==> config.mk <==
export PLATFORM = ihp-sg13g2
export DESIGN_NAME = pwm_duty_gen
export DESIGN_NICKNAME = d
export VERILOG_FILES = /design/src/rtl/pwm_pkg.sv /design/src/rtl/edge_tick.sv /design/src/rtl/pwm_duty_gen.sv
export SDC_FILE = /design/constraint.sdc
export NUM_CORES = 1
export LEC_CHECK = 0
export BUFFER_PORTS_ARGS = -buffer_cell sg13g2_buf_2
export CAP_MARGIN = 10
export CORE_ASPECT_RATIO = 0.8
export CORE_MARGIN = 20
export CORE_UTILIZATION = 52
export DETAILED_ROUTE_END_ITERATION = 10
export PLACE_DENSITY = 0.77
export SYNTH_ARGS = -nofsm -noshare
export SYNTH_HDL_FRONTEND = slang
export SYNTH_HIERARCHICAL = 1
export SYNTH_SLANG_ARGS = --single-unit
export TNS_END_PERCENT = 5
==> constraint.sdc <==
create_clock -name clk -period 1.1 [get_ports clk]
set_input_delay 0.055 -clock clk [delete_from_list [all_inputs] [get_ports clk]]
set_output_delay 0.055 -clock clk [all_outputs]
set_load 0.02 [all_outputs]
==> src/rtl/pwm_pkg.sv <==
// Shared types and defaults for the PWM duty generator and its helpers.
package pwm_pkg;

    localparam int unsigned PERIOD_STEPS_DEF = 100;
    localparam int unsigned DUTY_W_DEF       = 8;

    typedef enum logic [1:0] {
        ST_IDLE     = 2'd0,
        ST_RUN      = 2'd1,
        ST_STOPPING = 2'd2
    } pwm_state_e;

endpackage : pwm_pkg

==> src/rtl/edge_tick.sv <==
// Rising-edge detector for same-clock divider outputs; tick_c is a one-clk pulse.
module edge_tick (
    input  logic clk,
    input  logic rst,
    input  logic sig,
    output logic tick_c
);

    logic sig_q;

    always_ff @(posedge clk) begin
        if (rst) begin
            sig_q <= 1'b0;
        end else begin
            sig_q <= sig;
        end
    end

    assign tick_c = sig & ~sig_q;

endmodule : edge_tick

==> src/rtl/pwm_duty_gen.sv <==
// PWM generator stepped by divider ticks; duty is double-buffered and applied at period starts.
module pwm_duty_gen
    import pwm_pkg::*;
#(
    parameter int unsigned PERIOD_STEPS = PERIOD_STEPS_DEF,
    parameter int unsigned DUTY_W       = DUTY_W_DEF
) (
    input  logic              clk,
    input  logic              rst,
    input  logic              freq_in,
    input  logic              enable,
    input  logic [DUTY_W-1:0] duty_in,
    input  logic              duty_load,
    output logic              pwm_out,
    output logic              period_start,
    output logic [DUTY_W-1:0] duty_active,
    output logic              busy
);

    localparam logic [DUTY_W-1:0] LAST_STEP = DUTY_W'(PERIOD_STEPS - 1);
    localparam logic [DUTY_W-1:0] MAX_DUTY  = DUTY_W'(PERIOD_STEPS);

    pwm_state_e        state, state_nxt;
    logic [DUTY_W-1:0] step_cnt, step_nxt, step_inc;
    logic [DUTY_W-1:0] duty_pend, pend_nxt, duty_clamped;
    logic [DUTY_W-1:0] act_nxt;
    logic              pwm_nxt, ps_nxt, busy_nxt;
    logic              tick;

    edge_tick u_edge_tick (
        .clk    (clk),
        .rst    (rst),
        .sig    (freq_in),
        .tick_c (tick)
    );

    assign duty_clamped = (duty_in > MAX_DUTY) ? MAX_DUTY : duty_in;
    assign step_inc     = step_cnt + DUTY_W'(1);

    always_ff @(posedge clk) begin
        if (rst) begin
            state <= ST_IDLE;
        end else begin
            state <= state_nxt;
        end
    end

    // Next-state and datapath; a same-cycle load bypasses into the period-start transfer.
    always_comb begin
        state_nxt = state;
        step_nxt  = step_cnt;
        pend_nxt  = duty_load ? duty_clamped : duty_pend;
        act_nxt   = duty_active;
        pwm_nxt   = pwm_out;
        ps_nxt    = 1'b0;

        case (state)
            ST_IDLE: begin
                pwm_nxt  = 1'b0;
                step_nxt = '0;
                if (tick && enable) begin
                    state_nxt = ST_RUN;
                    act_nxt   = pend_nxt;
                    pwm_nxt   = (pend_nxt != '0);
                    ps_nxt    = 1'b1;
                end
            end
            ST_RUN, ST_STOPPING: begin
                state_nxt = enable ? ST_RUN : ST_STOPPING;
                if (tick) begin
                    if (step_cnt == LAST_STEP) begin
                        step_nxt = '0;
                        if (state == ST_RUN || enable) begin
                            act_nxt = pend_nxt;
                            pwm_nxt = (pend_nxt != '0);
                            ps_nxt  = 1'b1;
                        end else begin
                            state_nxt = ST_IDLE;
                            pwm_nxt   = 1'b0;
                        end
                    end else begin
                        step_nxt = step_inc;
                        pwm_nxt  = (step_inc < duty_active);
                    end
                end
            end
            default: begin
                state_nxt = ST_IDLE;
                step_nxt  = '0;
                pwm_nxt   = 1'b0;
            end
        endcase

        busy_nxt = (state_nxt != ST_IDLE);
    end

    always_ff @(posedge clk) begin
        if (rst) begin
            step_cnt     <= '0;
            duty_pend    <= '0;
            duty_active  <= '0;
            pwm_out      <= 1'b0;
            period_start <= 1'b0;
            busy         <= 1'b0;
        end else begin
            step_cnt     <= step_nxt;
            duty_pend    <= pend_nxt;
            duty_active  <= act_nxt;
            pwm_out      <= pwm_nxt;
            period_start <= ps_nxt;
            busy         <= busy_nxt;
        end
    end

endmodule : pwm_duty_gen
# After elaboration in Yosys (flattened, before gate mapping)
# Index checks and enable logic that the tools add are counted.
totals:
  out_inout_bits: 11
  word_cells: 54
  inputBits: 13
  regBits: 30
classes:
  n_mux: 24
  eq_ne: 7
  n_bitwise: 3
  addsub: 1
  magnitude_cmp: 2
  reduce_logical: 9
op_table:
  columns: ["cell", "n"]
  rows:
  - ["8-bit two-way mux", 7]
  - ["8-bit one-hot mux with 2 select lines", 1]
  - ["2-bit two-way mux", 5]
  - ["8-bit by 1-bit adder with 8-bit output, second input constant", 1]
  - ["8-bit by 7-bit equality test with 1-bit output, second input constant", 1]
  - ["8-bit by 7-bit > comparator with 1-bit output, second input constant", 1]
  - ["8-bit < comparator", 1]
  - ["1-bit two-way mux", 8]
  - ["2-bit != test, second input constant", 4]
  - ["8-bit nonzero test", 1]
  - ["5-bit AND reduction", 1]
  - ["1-bit one-hot mux with 2 select lines", 2]
  - ["2-bit one-hot mux with 2 select lines", 1]
  - ["2-bit nonzero test", 2]
  - ["2-bit OR reduction", 2]
  - ["2-bit by 1-bit equality test with 1-bit output, second input constant", 1]
  - ["2-bit equality test, second input constant", 1]
  - ["2-bit zero test", 1]
  - ["1-bit inverter", 2]
  - ["1-bit AND", 1]
  - ["1-bit logical AND", 1]
  - ["1-bit logical OR", 1]

# Logic depth before layout (Yosys ltp)
# Gate-level depths: netlist of the first run.
depth:
  depth_word: 8
  ltp_mapped: 10
  ltp_nobuf: 6

# Modules after synthesis
# The synthesis of the first run kept the hierarchy.
by_module_without_submodules:
  columns: ["module", "area_each_um2", "cells_per_inst", "seq_area_each_um2", "n_inst"]
  rows:
  - ["pwm_duty_gen", 3229.4, 213, 1420.7, 1]
  - ["edge_tick", 81.6, 4, 49.0, 1]

# Least setup slack after synthesis of the first run
# No wires, ideal clock.
synth_path:
  path_type: "reg2reg"
  start: "reg step_cnt[1]"
  end: "reg duty_active[2]"
  required_time_ns: 0.976
  path_stages_with_launch: 11
  setup_time_ns: 0.124
  path_slack_ns: -0.108
  n_path_buf: 4
  period_less_slack_ns: 1.208
  t_arrival_ns: 1.084
  path_cell_list: "dfrbpq_1 -> buf_8 -> and2_1 -> and4_1 -> buf_8 -> nor2b_1 -> o21ai_1 -> buf_4 -> buf_8 -> or2_1 -> a21oi_2"
synth_between:
  elab_chain_cells: 3
synth_rtl:
  columns: ["item", "line", "rtl"]
  rows:
  - ["start: declaration", "pwm_duty_gen.sv:24", "logic [DUTY_W-1:0] step_cnt, step_nxt, step_inc;"]
  - ["start signal: assignment", "pwm_duty_gen.sv:106", "step_cnt <= step_nxt;"]
  - ["8-bit by 7-bit equality test with 1-bit output", "pwm_duty_gen.sv:71", "if (step_cnt == LAST_STEP) begin"]
  - ["2-bit != test (no line)", null, null]
  - ["5-bit AND reduction (no line)", null, null]
  - ["end signal: assignment", "pwm_duty_gen.sv:108", "duty_active <= act_nxt;"]
  - ["end: declaration", "pwm_duty_gen.sv:16", "output logic [DUTY_W-1:0] duty_active,"]
# No other way between the ends.
# A chain may end at the register's enable or synchronous reset.

# Final worst setup path of the first run
layout_path:
  start: "reg step_cnt[2]"
  end: "reg pwm_out"
layout_between:
  elab_chain_cells: 5
  word_cells_on_any_way: 6
  classes_between: "add/sub: 1; order compare: 1; eq/ne: 1; mux: 3"
layout_rtl:
  columns: ["item", "line", "rtl"]
  rows:
  - ["8-bit by 1-bit adder with 8-bit output", "pwm_duty_gen.sv:38", "assign step_inc = step_cnt + DUTY_W'(1);"]
  - ["8-bit < comparator", "pwm_duty_gen.sv:83", "pwm_nxt = (step_inc < duty_active);"]
  - ["1-bit two-way mux (*)", "pwm_duty_gen.sv:71", null]
  - ["1-bit two-way mux (*)", "pwm_duty_gen.sv:70", "if (tick) begin"]
  - ["1-bit one-hot mux with 2 select lines (*)", "pwm_duty_gen.sv:57", "case (state)"]
  - ["end signal: assignment", "pwm_duty_gen.sv:109", "pwm_out <= pwm_nxt;"]
  - ["end: declaration", "pwm_duty_gen.sv:14", "output logic pwm_out,"]
# Every way passes the cells marked *; elsewhere a longest branch is shown, timed or not. The select of a mux whose other input is x is not followed.

==> results.py, run 1 <==
metrics = {
    "run_status": {
        "status": "finished, violations left",
        "violations": "negative setup slack",
    },
    "synth": {
        "yosys.area_share.xor_xnor": 0.0263,
        "syn_inst": 217,
        "syn_area_sq_um": 3310,
        "synth_seq_area_share": 0.444,
        "synth.area.mux_share": 0.0110,
        "postSynthAreaPerCell_sq_um": 15.3,
        "synthFlopType": "dfrbpq_1",
        "synth_cell_type_count": 30,
        "synth-simple-area-share": 0.292,
        "ys_warn_count": 4,
        "synth-seq-cells": 30,
        "synth_comb_area_leader": "simple AND/OR/NAND/NOR gates",
        "synth_compound_area_frac": 0.145,
    },
    "critical_path": {
        "critPathMaxFanout": 6,
        "worstPathArrival_ns": 1.31,
        "required_ns": 1.17,
        "cp-end-kind": "flip-flop",
        "reg2reg_slack_ns": -0.13,
        "start_kind": "flip-flop",
        "crit_type": "flip-flop to flip-flop",
    },
    "cts": {
        "cts_tree": "done",
        "cts_buffers": 9,
        "insertion_delay_ns": 0.22,
        "cts_setup_buffers": 0,
        "clk_pin_slew_worst_paths_ns": 0.04,
        "cts_max_path_buffers": 2,
        "cts.sinks": 30,
        "htree_levels": 3,
        "cts-root-buf": "buf_4",
    },
    "timing": {
        "fanout_violations": 0,
        "layout_setup_ws_ns": -0.134,
        "rsz0062_at_grt": "true",
        "finalMaxSlewViolations": 0,
        "hold_slack_ns": 0.0631,
        "final-setup-viol-count": 7,
        "fin_skew_ns": 0.00603,
        "finalHoldViolCount": 0,
        "fmax_mhz": 810,
        "period_needed_ns": 1.23,
        "period_share": 1.12,
        "worst_slew_pin_slew_ns": 0.174,
        "slew_headroom": 0.931,
    },
    "floorplanning": {
        "tap_cells": 0,
        "start_util": 0.548,
        "die_h_um": 111,
        "core_area_sq_um": 6040,
        "dieArea_sq_um": 14400,
        "dieWidth_um": 129,
        "ios": 24,
        "rows": 18,
    },
    "power_and_ir_drop": {
        "cellLeakagePower_nw": 137,
        "p_per_area_nw_per_um2": 567,
        "ir_worst_vdd_v": 0.00538,
        "p_total_mw": 2.35,
    },
    "detailed_routing": {
        "via_per_inst": 5.35,
        "drtIter0Drc": 78,
        "wirelength_mm": 6.32,
        "drc": 0,
        "wl_per_cell_um": 20.4,
        "firstDrtPassIters": 4,
        "ant_nets": 0,
        "num_vias": 1657,
    },
    "layout": {
        "layout.cells.non_filler": 310,
        "nFillCells": 317,
        "nets": 318,
        "drive_gt1_frac": 0.197,
        "syn_to_final_growth_pct": 25.3,
        "num_antenna_cells": 0,
        "fin_area_sq_um": 4150,
    },
    "global_route": {
        "grt_remaining_overflow": 0,
        "grt_max_degree": 9,
        "grt_pass1_vias": 1711,
        "grtUsageTotal": 0.0658,
        "grt_pass1_wl_mm": 10.4,
        "grt_antenna_before_repair": 0,
    },
    "placement": {
        "placed_cells": 291,
        "placed_area_sq_um": 3840,
        "place.gp.congestion": 0.494,
        "dp_hpwl_mm": 5.05,
        "port_buffers": 23,
    },
    "job": {
        "maxCapViolations": 0,
    },
    "min_path": {
        "hold_path_class": "input port to flip-flop",
    },
}
-- through the flow --
stage	TNS, ns	worst slack [ns]	utilization
floorplan	-0.376	-0.0820	-
global placement	-0.354	-0.0664	0.636
detailed placement	-0.602	-0.173	0.636
CTS	-0.509	-0.132	0.683
global route	-1.04	-0.215	0.687
finish	-0.435	-0.134	0.687
-- worst paths after layout --
path               start            to  cells past startpoint
max          step_cnt[2]       pwm_out                      6
min           duty_in[1]  duty_pend[1]                      3
max reg2reg  step_cnt[2]       pwm_out                      6
min reg2reg      pwm_out       pwm_out                      2
-- report_power, final --
| part | internal (mW) | switching [mW] |
|---|---|---|
| Combinational | 0.0879 | 0.104 |
| Clock | 0.355 | 0.281 |
| Sequential | 1.51 | 0.0124 |
-- cell usage after synthesis (all sizes together) (7+ instances only) --
master   n  area (sq um)
or2      8          72.6
nand2b   9          81.6
and2    10          90.7
nand2   17           123
a221oi   7           102
a22oi    7          75.9
dfrbpq  30          1470
inv      9          49.0
o21ai   11          99.8
a21oi   19           178
nor2b   13           125
nor2    30           218
buf     13           207
-- cell usage in the layout, fill, tap and decap left out, drive strengths merged, types with 9 or more instances in the layout --
cell type  instances
and2              10
inv               11
a21oi             19
o21ai             11
nor2b             13
dfrbpq            30
nand2b             9
buf               73
nor2              30
nand2             17
tiehi             30
-- registers in the layout, summed over array words and instances, names as in the netlist --
signal and cells:
step_cnt 8, busy 1, u_edge_tick/sig_q 1, pwm_out 1, duty_pend 8, state 2
duty_active 8, period_start 1
-- repair_timing --
| action | in CTS | in global routing |
|---|---|---|
| resized for setup | 11 | 4 |
| pin swaps | 11 | 2 |
| endpoints found under the hold margin | 2 | 1 |
| hold buffers | 2 | 1 |
| setup endpoints to repair | 9 | 11 |
-- critical path, cell delays in order, from the launching register on --
cell	delay, ns
dfrbpq_2	0.21
and4_2	0.24
and4_1	0.17
nor4_2	0.06
a221oi_1	0.18
o21ai_1	0.08
a221oi_1	0.14
-- per-layer routing --
layer,track usage,vias to the layer above,wire (um)
Metal1,-,914,-
Metal2,0.173,688,3470
Metal3,0.0980,52,2600
Metal4,0,3,240
Metal5,0,-,6
-- area by class of cell --
cell class | count | area, sq um | share of cell area
multi-input combinational | 163 | 1590 | 0.383
sequential | 30 | 1480 | 0.357
timing repair buffer | 62 | 637 | 0.153
tie | 30 | 218 | 0.0525
clock buffer | 14 | 167 | 0.0402
inverter | 9 | 49.0 | 0.0118
clock inverter | 2 | 10.9 | 0.00262
-- cell families after synthesis --
group / Yosys count
AOI/OAI and AO/OA: 46
muxes: 2
DFF: 30
xor gates and xnor gates: 6
other: 2
and+or+nand+nor: 109
buffers and inverters: 22
(Power assumes the default switching activity.)
==> run 2: changes to the inputs <==
Settings changed: SETUP_SLACK_MARGIN from default to 0.15.
==> run 2 against run 1 <==
  * The run still ends with negative setup slack unresolved
  * Count of clock-buffer cells in the layout did not move
  * Fmax rose by 0.11%
  * Non-clock buffer count did not move
  * Routed wire length rose by 0.35%
  * Final cell count did not move
  * Largest cell class unchanged
==> results.py, run 2 (synthesis results as in run 1) <==
metrics = {
    "timing": {
        "finalHoldViolCount": 0,
        "rsz0062_at_grt": "true",
        "period_share": 1.12,
        "final-setup-viol-count": 7,
        "slew_headroom": 0.931,
        "fin_skew_ns": 0.00565,
        "worst_slew_pin_slew_ns": 0.172,
        "layout_setup_ws_ns": -0.132,
        "finalMaxSlewViolations": 0,
        "hold_slack_ns": 0.0192,
        "fmax_mhz": 811,
        "final.setup.tns_ns": -0.440,
        "period_needed_ns": 1.23,
        "fanout_violations": 0,
    },
    "floorplanning": {
        "start_util": 0.548,
        "ios": 24,
        "dieWidth_um": 129,
        "dieArea_sq_um": 14400,
        "rows": 18,
        "die_h_um": 111,
        "core_area_sq_um": 6040,
        "tap_cells": 0,
    },
    "global_route": {
        "grt_remaining_overflow": 0,
        "grt_antenna_before_repair": 0,
        "grt_max_degree": 9,
        "grt_pass1_wl_mm": 10.5,
        "grtUsageTotal": 0.0665,
        "grt_pass1_vias": 1717,
    },
    "min_path": {
        "hp-start": "enable",
        "holdPathEnd": "state[0]",
        "hold_path_class": "input port to flip-flop",
        "min_path_cells": 3,
    },
    "detailed_routing": {
        "wirelength_mm": 6.34,
        "via_per_inst": 5.29,
        "wl_metal2_mm": 3.51,
        "firstDrtPassIters": 4,
        "wl_per_cell_um": 20.5,
        "drtIter0Drc": 66,
        "ant_nets": 0,
        "drc": 0,
        "route.metal3.wl_mm": 2.63,
        "dr_wl_metal4_um": 200,
        "num_vias": 1639,
    },
    "job": {
        "maxCapViolations": 0,
    },
    "critical_path": {
        "cp_cell_sequence": "and4_2 -> and4_1 -> nor4_2 -> a221oi_1 -> o21ai_1 -> a221oi_1",
        "r2r-start": "step_cnt[2]",
        "cpPeakStageDelay_ns": 0.24,
        "critPathMaxFanout": 6,
        "cpMaxStageDelayCell": "and4_2",
        "r2r-end": "pwm_out",
        "cp-end-kind": "flip-flop",
        "path_buf_inv": 0,
        "crit_type": "flip-flop to flip-flop",
        "worstPathArrival_ns": 1.31,
        "worst_path_most_repeated_cell": "a221oi_1",
        "reg2reg_slack_ns": -0.13,
        "path_delay_family": "simple AND/OR/NAND/NOR gates",
        "start_kind": "flip-flop",
        "required_ns": 1.17,
        "worst-r2r-cell-count": 6,
    },
    "layout": {
        "syn_to_final_growth_pct": 25.4,
        "fin_util": 0.687,
        "layout_commonest_cell": "tiehi",
        "drive_gt1_frac": 0.200,
        "num_antenna_cells": 0,
        "nets": 318,
        "reg_top3": "duty_active x8, duty_pend x8, step_cnt x8",
        "final_cell_mix": "tiehi, buf_2, nor2_1, buf_1, dfrbpq_1",
    },
    "placement": {
        "port_buffers": 23,
        "place.gp.congestion": 0.494,
        "dp_hpwl_mm": 5.05,
    },
    "cts": {
        "cts_buffers": 9,
        "cts-root-buf": "buf_4",
        "insertion_delay_ns": 0.22,
        "clk_pin_slew_worst_paths_ns": 0.04,
        "cts_setup_buffers": 0,
        "cts.sinks": 30,
        "htree_levels": 3,
        "cts_max_path_buffers": 2,
        "cts_tree": "done",
    },
    "run_status": {
        "status": "finished, violations left",
        "violations": "negative setup slack",
    },
    "power_and_ir_drop": {
        "ir_worst_vdd_v": 0.00540,
        "cellLeakagePower_nw": 137,
        "p_per_area_nw_per_um2": 567,
        "p_total_mw": 2.35,
    },
}
## run 2: cell count changes in the layout (fill, tap and decap cells not counted)
cell	change
buf_1	+1
buf_2	-1
nand2_1	-1
nand2_2	+1
or2_1	-1
or2_2	+1
## run 2: routing by layer
metal,part of all wire,track usage
Metal2,0.55,0.176
Metal3,0.42,0.0982
Metal4,0.032,0
Metal5,0,0
## run 2: worst max path at each step
stage | startpoint | to | slack (ns) | cells past startpoint
2_1_floorplan | step_cnt[1] | duty_active[2] | -0.08 | 10
3_3_place_gp | step_cnt[2] | pwm_out | -0.07 | 7
3_5_place_dp | step_cnt[2] | pwm_out | -0.17 | 7
4_1_cts | step_cnt[2] | pwm_out | -0.13 | 7
5_1_grt | step_cnt[2] | pwm_out | -0.21 | 7
6_report | step_cnt[2] | pwm_out | -0.13 | 6
## run 2: where the power goes
group          internal [mW]  total (mW)  switching, mW
sequential              1.51        1.52         0.0123
combinational         0.0882       0.192          0.104
clock                  0.355       0.636          0.281
total                   1.96        2.35          0.398
## run 2: final cells by class
| type | count | area [sq um] |
|---|---|---|
| tie | 30 | 218 |
| clock inverter | 2 | 10.9 |
| multi-input combinational | 163 | 1590 |
| clock buffer | 14 | 167 |
| fill | 320 | 1890 |
| inverter | 9 | 49.0 |
| sequential | 30 | 1480 |
| timing repair buffer | 62 | 635 |
## run 2: what timing repair did
action | in CTS | in global routing
hold endpoints to repair | 2 | 1
setup endpoints to repair | 15 | 18
resized for setup | 13 | 3
hold buffers | 2 | 1
pin swaps | 16 | 5
## run 2: worst register-to-register path, stage by stage (launching register included)
cell and delay, ns:
dfrbpq_2 0.21, and4_2 0.24, and4_1 0.17, nor4_2 0.06, a221oi_1 0.18, o21ai_1 0.08
a221oi_1 0.14
## run 2: through the flow
stage	cell area [sq um]	setup slack, ns	instances
6_report	4150	-0.132	310
5_1_grt	4150	-0.215	310
4_1_cts	4130	-0.132	309
3_5_place_dp	3840	-0.173	291
3_3_place_gp	3840	-0.0664	291
2_1_floorplan	3520	-0.0820	245
==> run 3: changes to the inputs <==
Settings changed: PLACE_DENSITY 0.77 to default, PLACE_DENSITY_LB_ADDON from default to 0.15.
==> run 3 against run 2 <==
  * The run still ends with negative setup slack unresolved
  * Power down 2.8%
  * Non-clock buffer count up 4
  * Register-to-register slack better by 0.02 ns
  * Die area unchanged
  * Hold slack better by 0.035 ns
  * Critical path depth unchanged
  * Fmax up 2.1%
  * Clock skew about the same
  * Utilization down 0.81 points
  * Combinational power down 4%
  * Routed wire length down 2.2%
  * Critical endpoint unchanged
==> results.py, run 3 (synthesis results as in run 1) <==
metrics = {
    "critical_path": {
        "required_ns": 1.19,
        "critPathMaxFanout": 6,
        "crit_type": "flip-flop to flip-flop",
        "start_kind": "flip-flop",
        "cp-end-kind": "flip-flop",
        "worstPathArrival_ns": 1.30,
    },
    "cts": {
        "insertion_delay_ns": 0.23,
        "cts_max_path_buffers": 2,
        "cts-root-buf": "buf_4",
        "htree_levels": 3,
        "clk_pin_slew_worst_paths_ns": 0.04,
        "cts_buffers": 9,
        "cts_tree": "done",
        "cts.sinks": 30,
        "cts_setup_buffers": 0,
    },
    "global_route": {
        "grt_pass1_vias": 1739,
        "grt_remaining_overflow": 0,
        "grt_max_degree": 9,
        "grt_antenna_before_repair": 0,
        "grt_pass1_wl_mm": 10.2,
        "grtUsageTotal": 0.0651,
    },
    "timing": {
        "layout_setup_ws_ns": -0.108,
        "period_share": 1.10,
        "period_needed_ns": 1.21,
        "finalMaxSlewViolations": 0,
        "fanout_violations": 0,
        "slew_headroom": 0.910,
        "final-setup-viol-count": 9,
        "rsz0062_at_grt": "true",
        "finalHoldViolCount": 0,
        "fin_skew_ns": 0.00524,
        "hold_slack_ns": 0.0543,
        "final.setup.tns_ns": -0.335,
        "fmax_mhz": 828,
        "worst_slew_pin_slew_ns": 0.226,
    },
    "layout": {
        "drive_gt1_frac": 0.210,
        "layout_commonest_cell": "buf_2",
        "nFillCells": 310,
        "reg_top3": "duty_active x8, duty_pend x8, step_cnt x8",
        "layout.cells.non_filler": 309,
        "syn_to_final_growth_pct": 23.9,
        "num_antenna_cells": 0,
        "final_cell_mix": "buf_2, tiehi, buf_1, nor2_1, dfrbpq_1",
        "nets": 322,
    },
    "power_and_ir_drop": {
        "ir_worst_vdd_v": 0.00683,
        "seqPwrFrac": 0.667,
        "internal-power_mw": 1.90,
        "cellLeakagePower_nw": 142,
        "pwr-share-clk": 0.253,
        "p_per_area_nw_per_um2": 558,
        "p_sw_frac": 0.171,
        "p_switching_uw": 391,
        "pwr-share-comb": 0.080,
    },
    "floorplanning": {
        "die_h_um": 111,
        "start_util": 0.548,
        "dieWidth_um": 129,
        "rows": 18,
        "tap_cells": 0,
        "dieArea_sq_um": 14400,
        "ios": 24,
        "core_area_sq_um": 6040,
    },
    "placement": {
        "port_buffers": 23,
        "placed_cells": 295,
        "place.gp.congestion": 0.493,
        "dp_hpwl_mm": 4.80,
    },
    "min_path": {
        "hold_path_class": "input port to flip-flop",
    },
    "detailed_routing": {
        "ant_nets": 0,
        "firstDrtPassIters": 4,
        "drc": 0,
        "via_per_inst": 5.33,
        "wl_per_cell_um": 20.1,
        "wirelength_mm": 6.20,
        "num_vias": 1648,
        "drtIter0Drc": 77,
    },
    "run_status": {
        "violations": "negative setup slack",
        "status": "finished, violations left",
    },
    "job": {
        "maxCapViolations": 0,
    },
}
[run 3: cell count changes in the layout (fill, tap and decap cells not counted), moves of 2 or more]
| cell | previous run | this run |
|---|---|---|
| nor2_1 | 28 | 26 |
| buf_8 | 6 | 2 |
| nor2_2 | 2 | 4 |
| buf_2 | 29 | 31 |
[run 3: layout make-up]
type	instances	area, sq um	area share
inverters	9	49.0	0.0119
tie cells	30	218	0.0531
clock inverters	2	10.9	0.00265
flip-flops and latches	30	1480	0.361
repair buffers	66	602	0.147
clock buffers	9	131	0.0318
multi-input cells	163	1610	0.393
[run 3: worst paths after layout]
| path | startpoint | end | slack, ns | cells past startpoint |
|---|---|---|---|---|
| max | step_cnt[2] | pwm_out | -0.11 | 6 |
| min | duty_in[1] | duty_pend[1] | 0.05 | 3 |
| max reg2reg | step_cnt[2] | pwm_out | -0.11 | 6 |
| min reg2reg | pwm_out | pwm_out | 0.32 | 2 |
[run 3: layer usage]
metal,vias up,share of wire,routed length (um),GRT usage
Metal5,-,0,0,0
Metal4,0,0.027,165,0
Metal3,27,0.45,2770,0.109
Metal2,704,0.53,3270,0.157
Metal1,917,-,-,-
[run 3: through the flow]
| step | util | area [sq um] | setup WS, ns | total power, mW |
|---|---|---|---|---|
| 6_report | 0.679 | 4100 | -0.108 | 2.29 |
| 5_1_grt | 0.679 | 4100 | -0.170 | 2.37 |
| 4_1_cts | 0.673 | 4070 | -0.0865 | 2.30 |
| 3_5_place_dp | 0.634 | 3830 | -0.123 | 1.71 |
| 3_3_place_gp | 0.634 | 3830 | -0.0739 | 1.71 |
| 2_1_floorplan | - | 3520 | -0.0820 | 1.65 |
[run 3: critical path: stages, from the launching register on]
cell      delay [ns]
dfrbpq_2        0.21
and4_2          0.25
and4_1          0.19
nor4_2          0.05
a221oi_1        0.15
o21ai_1         0.10
a221oi_1        0.13
[run 3: what timing repair did]
item	CTS	global route
resized for setup	16	7
hold buffers	3	0
gates cloned	0	0
pin swaps	10	6
setup endpoints to repair	19	20
endpoints found under the hold margin	4	0
[run 3: power groups by stage]
| stage | registers, mW | logic (mW) | clock network (mW) |
|---|---|---|---|
| 6_report | 1.53 | 0.184 | 0.578 |
| 5_1_grt | 1.53 | 0.207 | 0.637 |
| 4_1_cts | 1.53 | 0.179 | 0.590 |
| 3_5_place_dp | 1.54 | 0.171 | 0 |
| 3_3_place_gp | 1.54 | 0.169 | 0 |
| 2_1_floorplan | 1.55 | 0.109 | 0 |
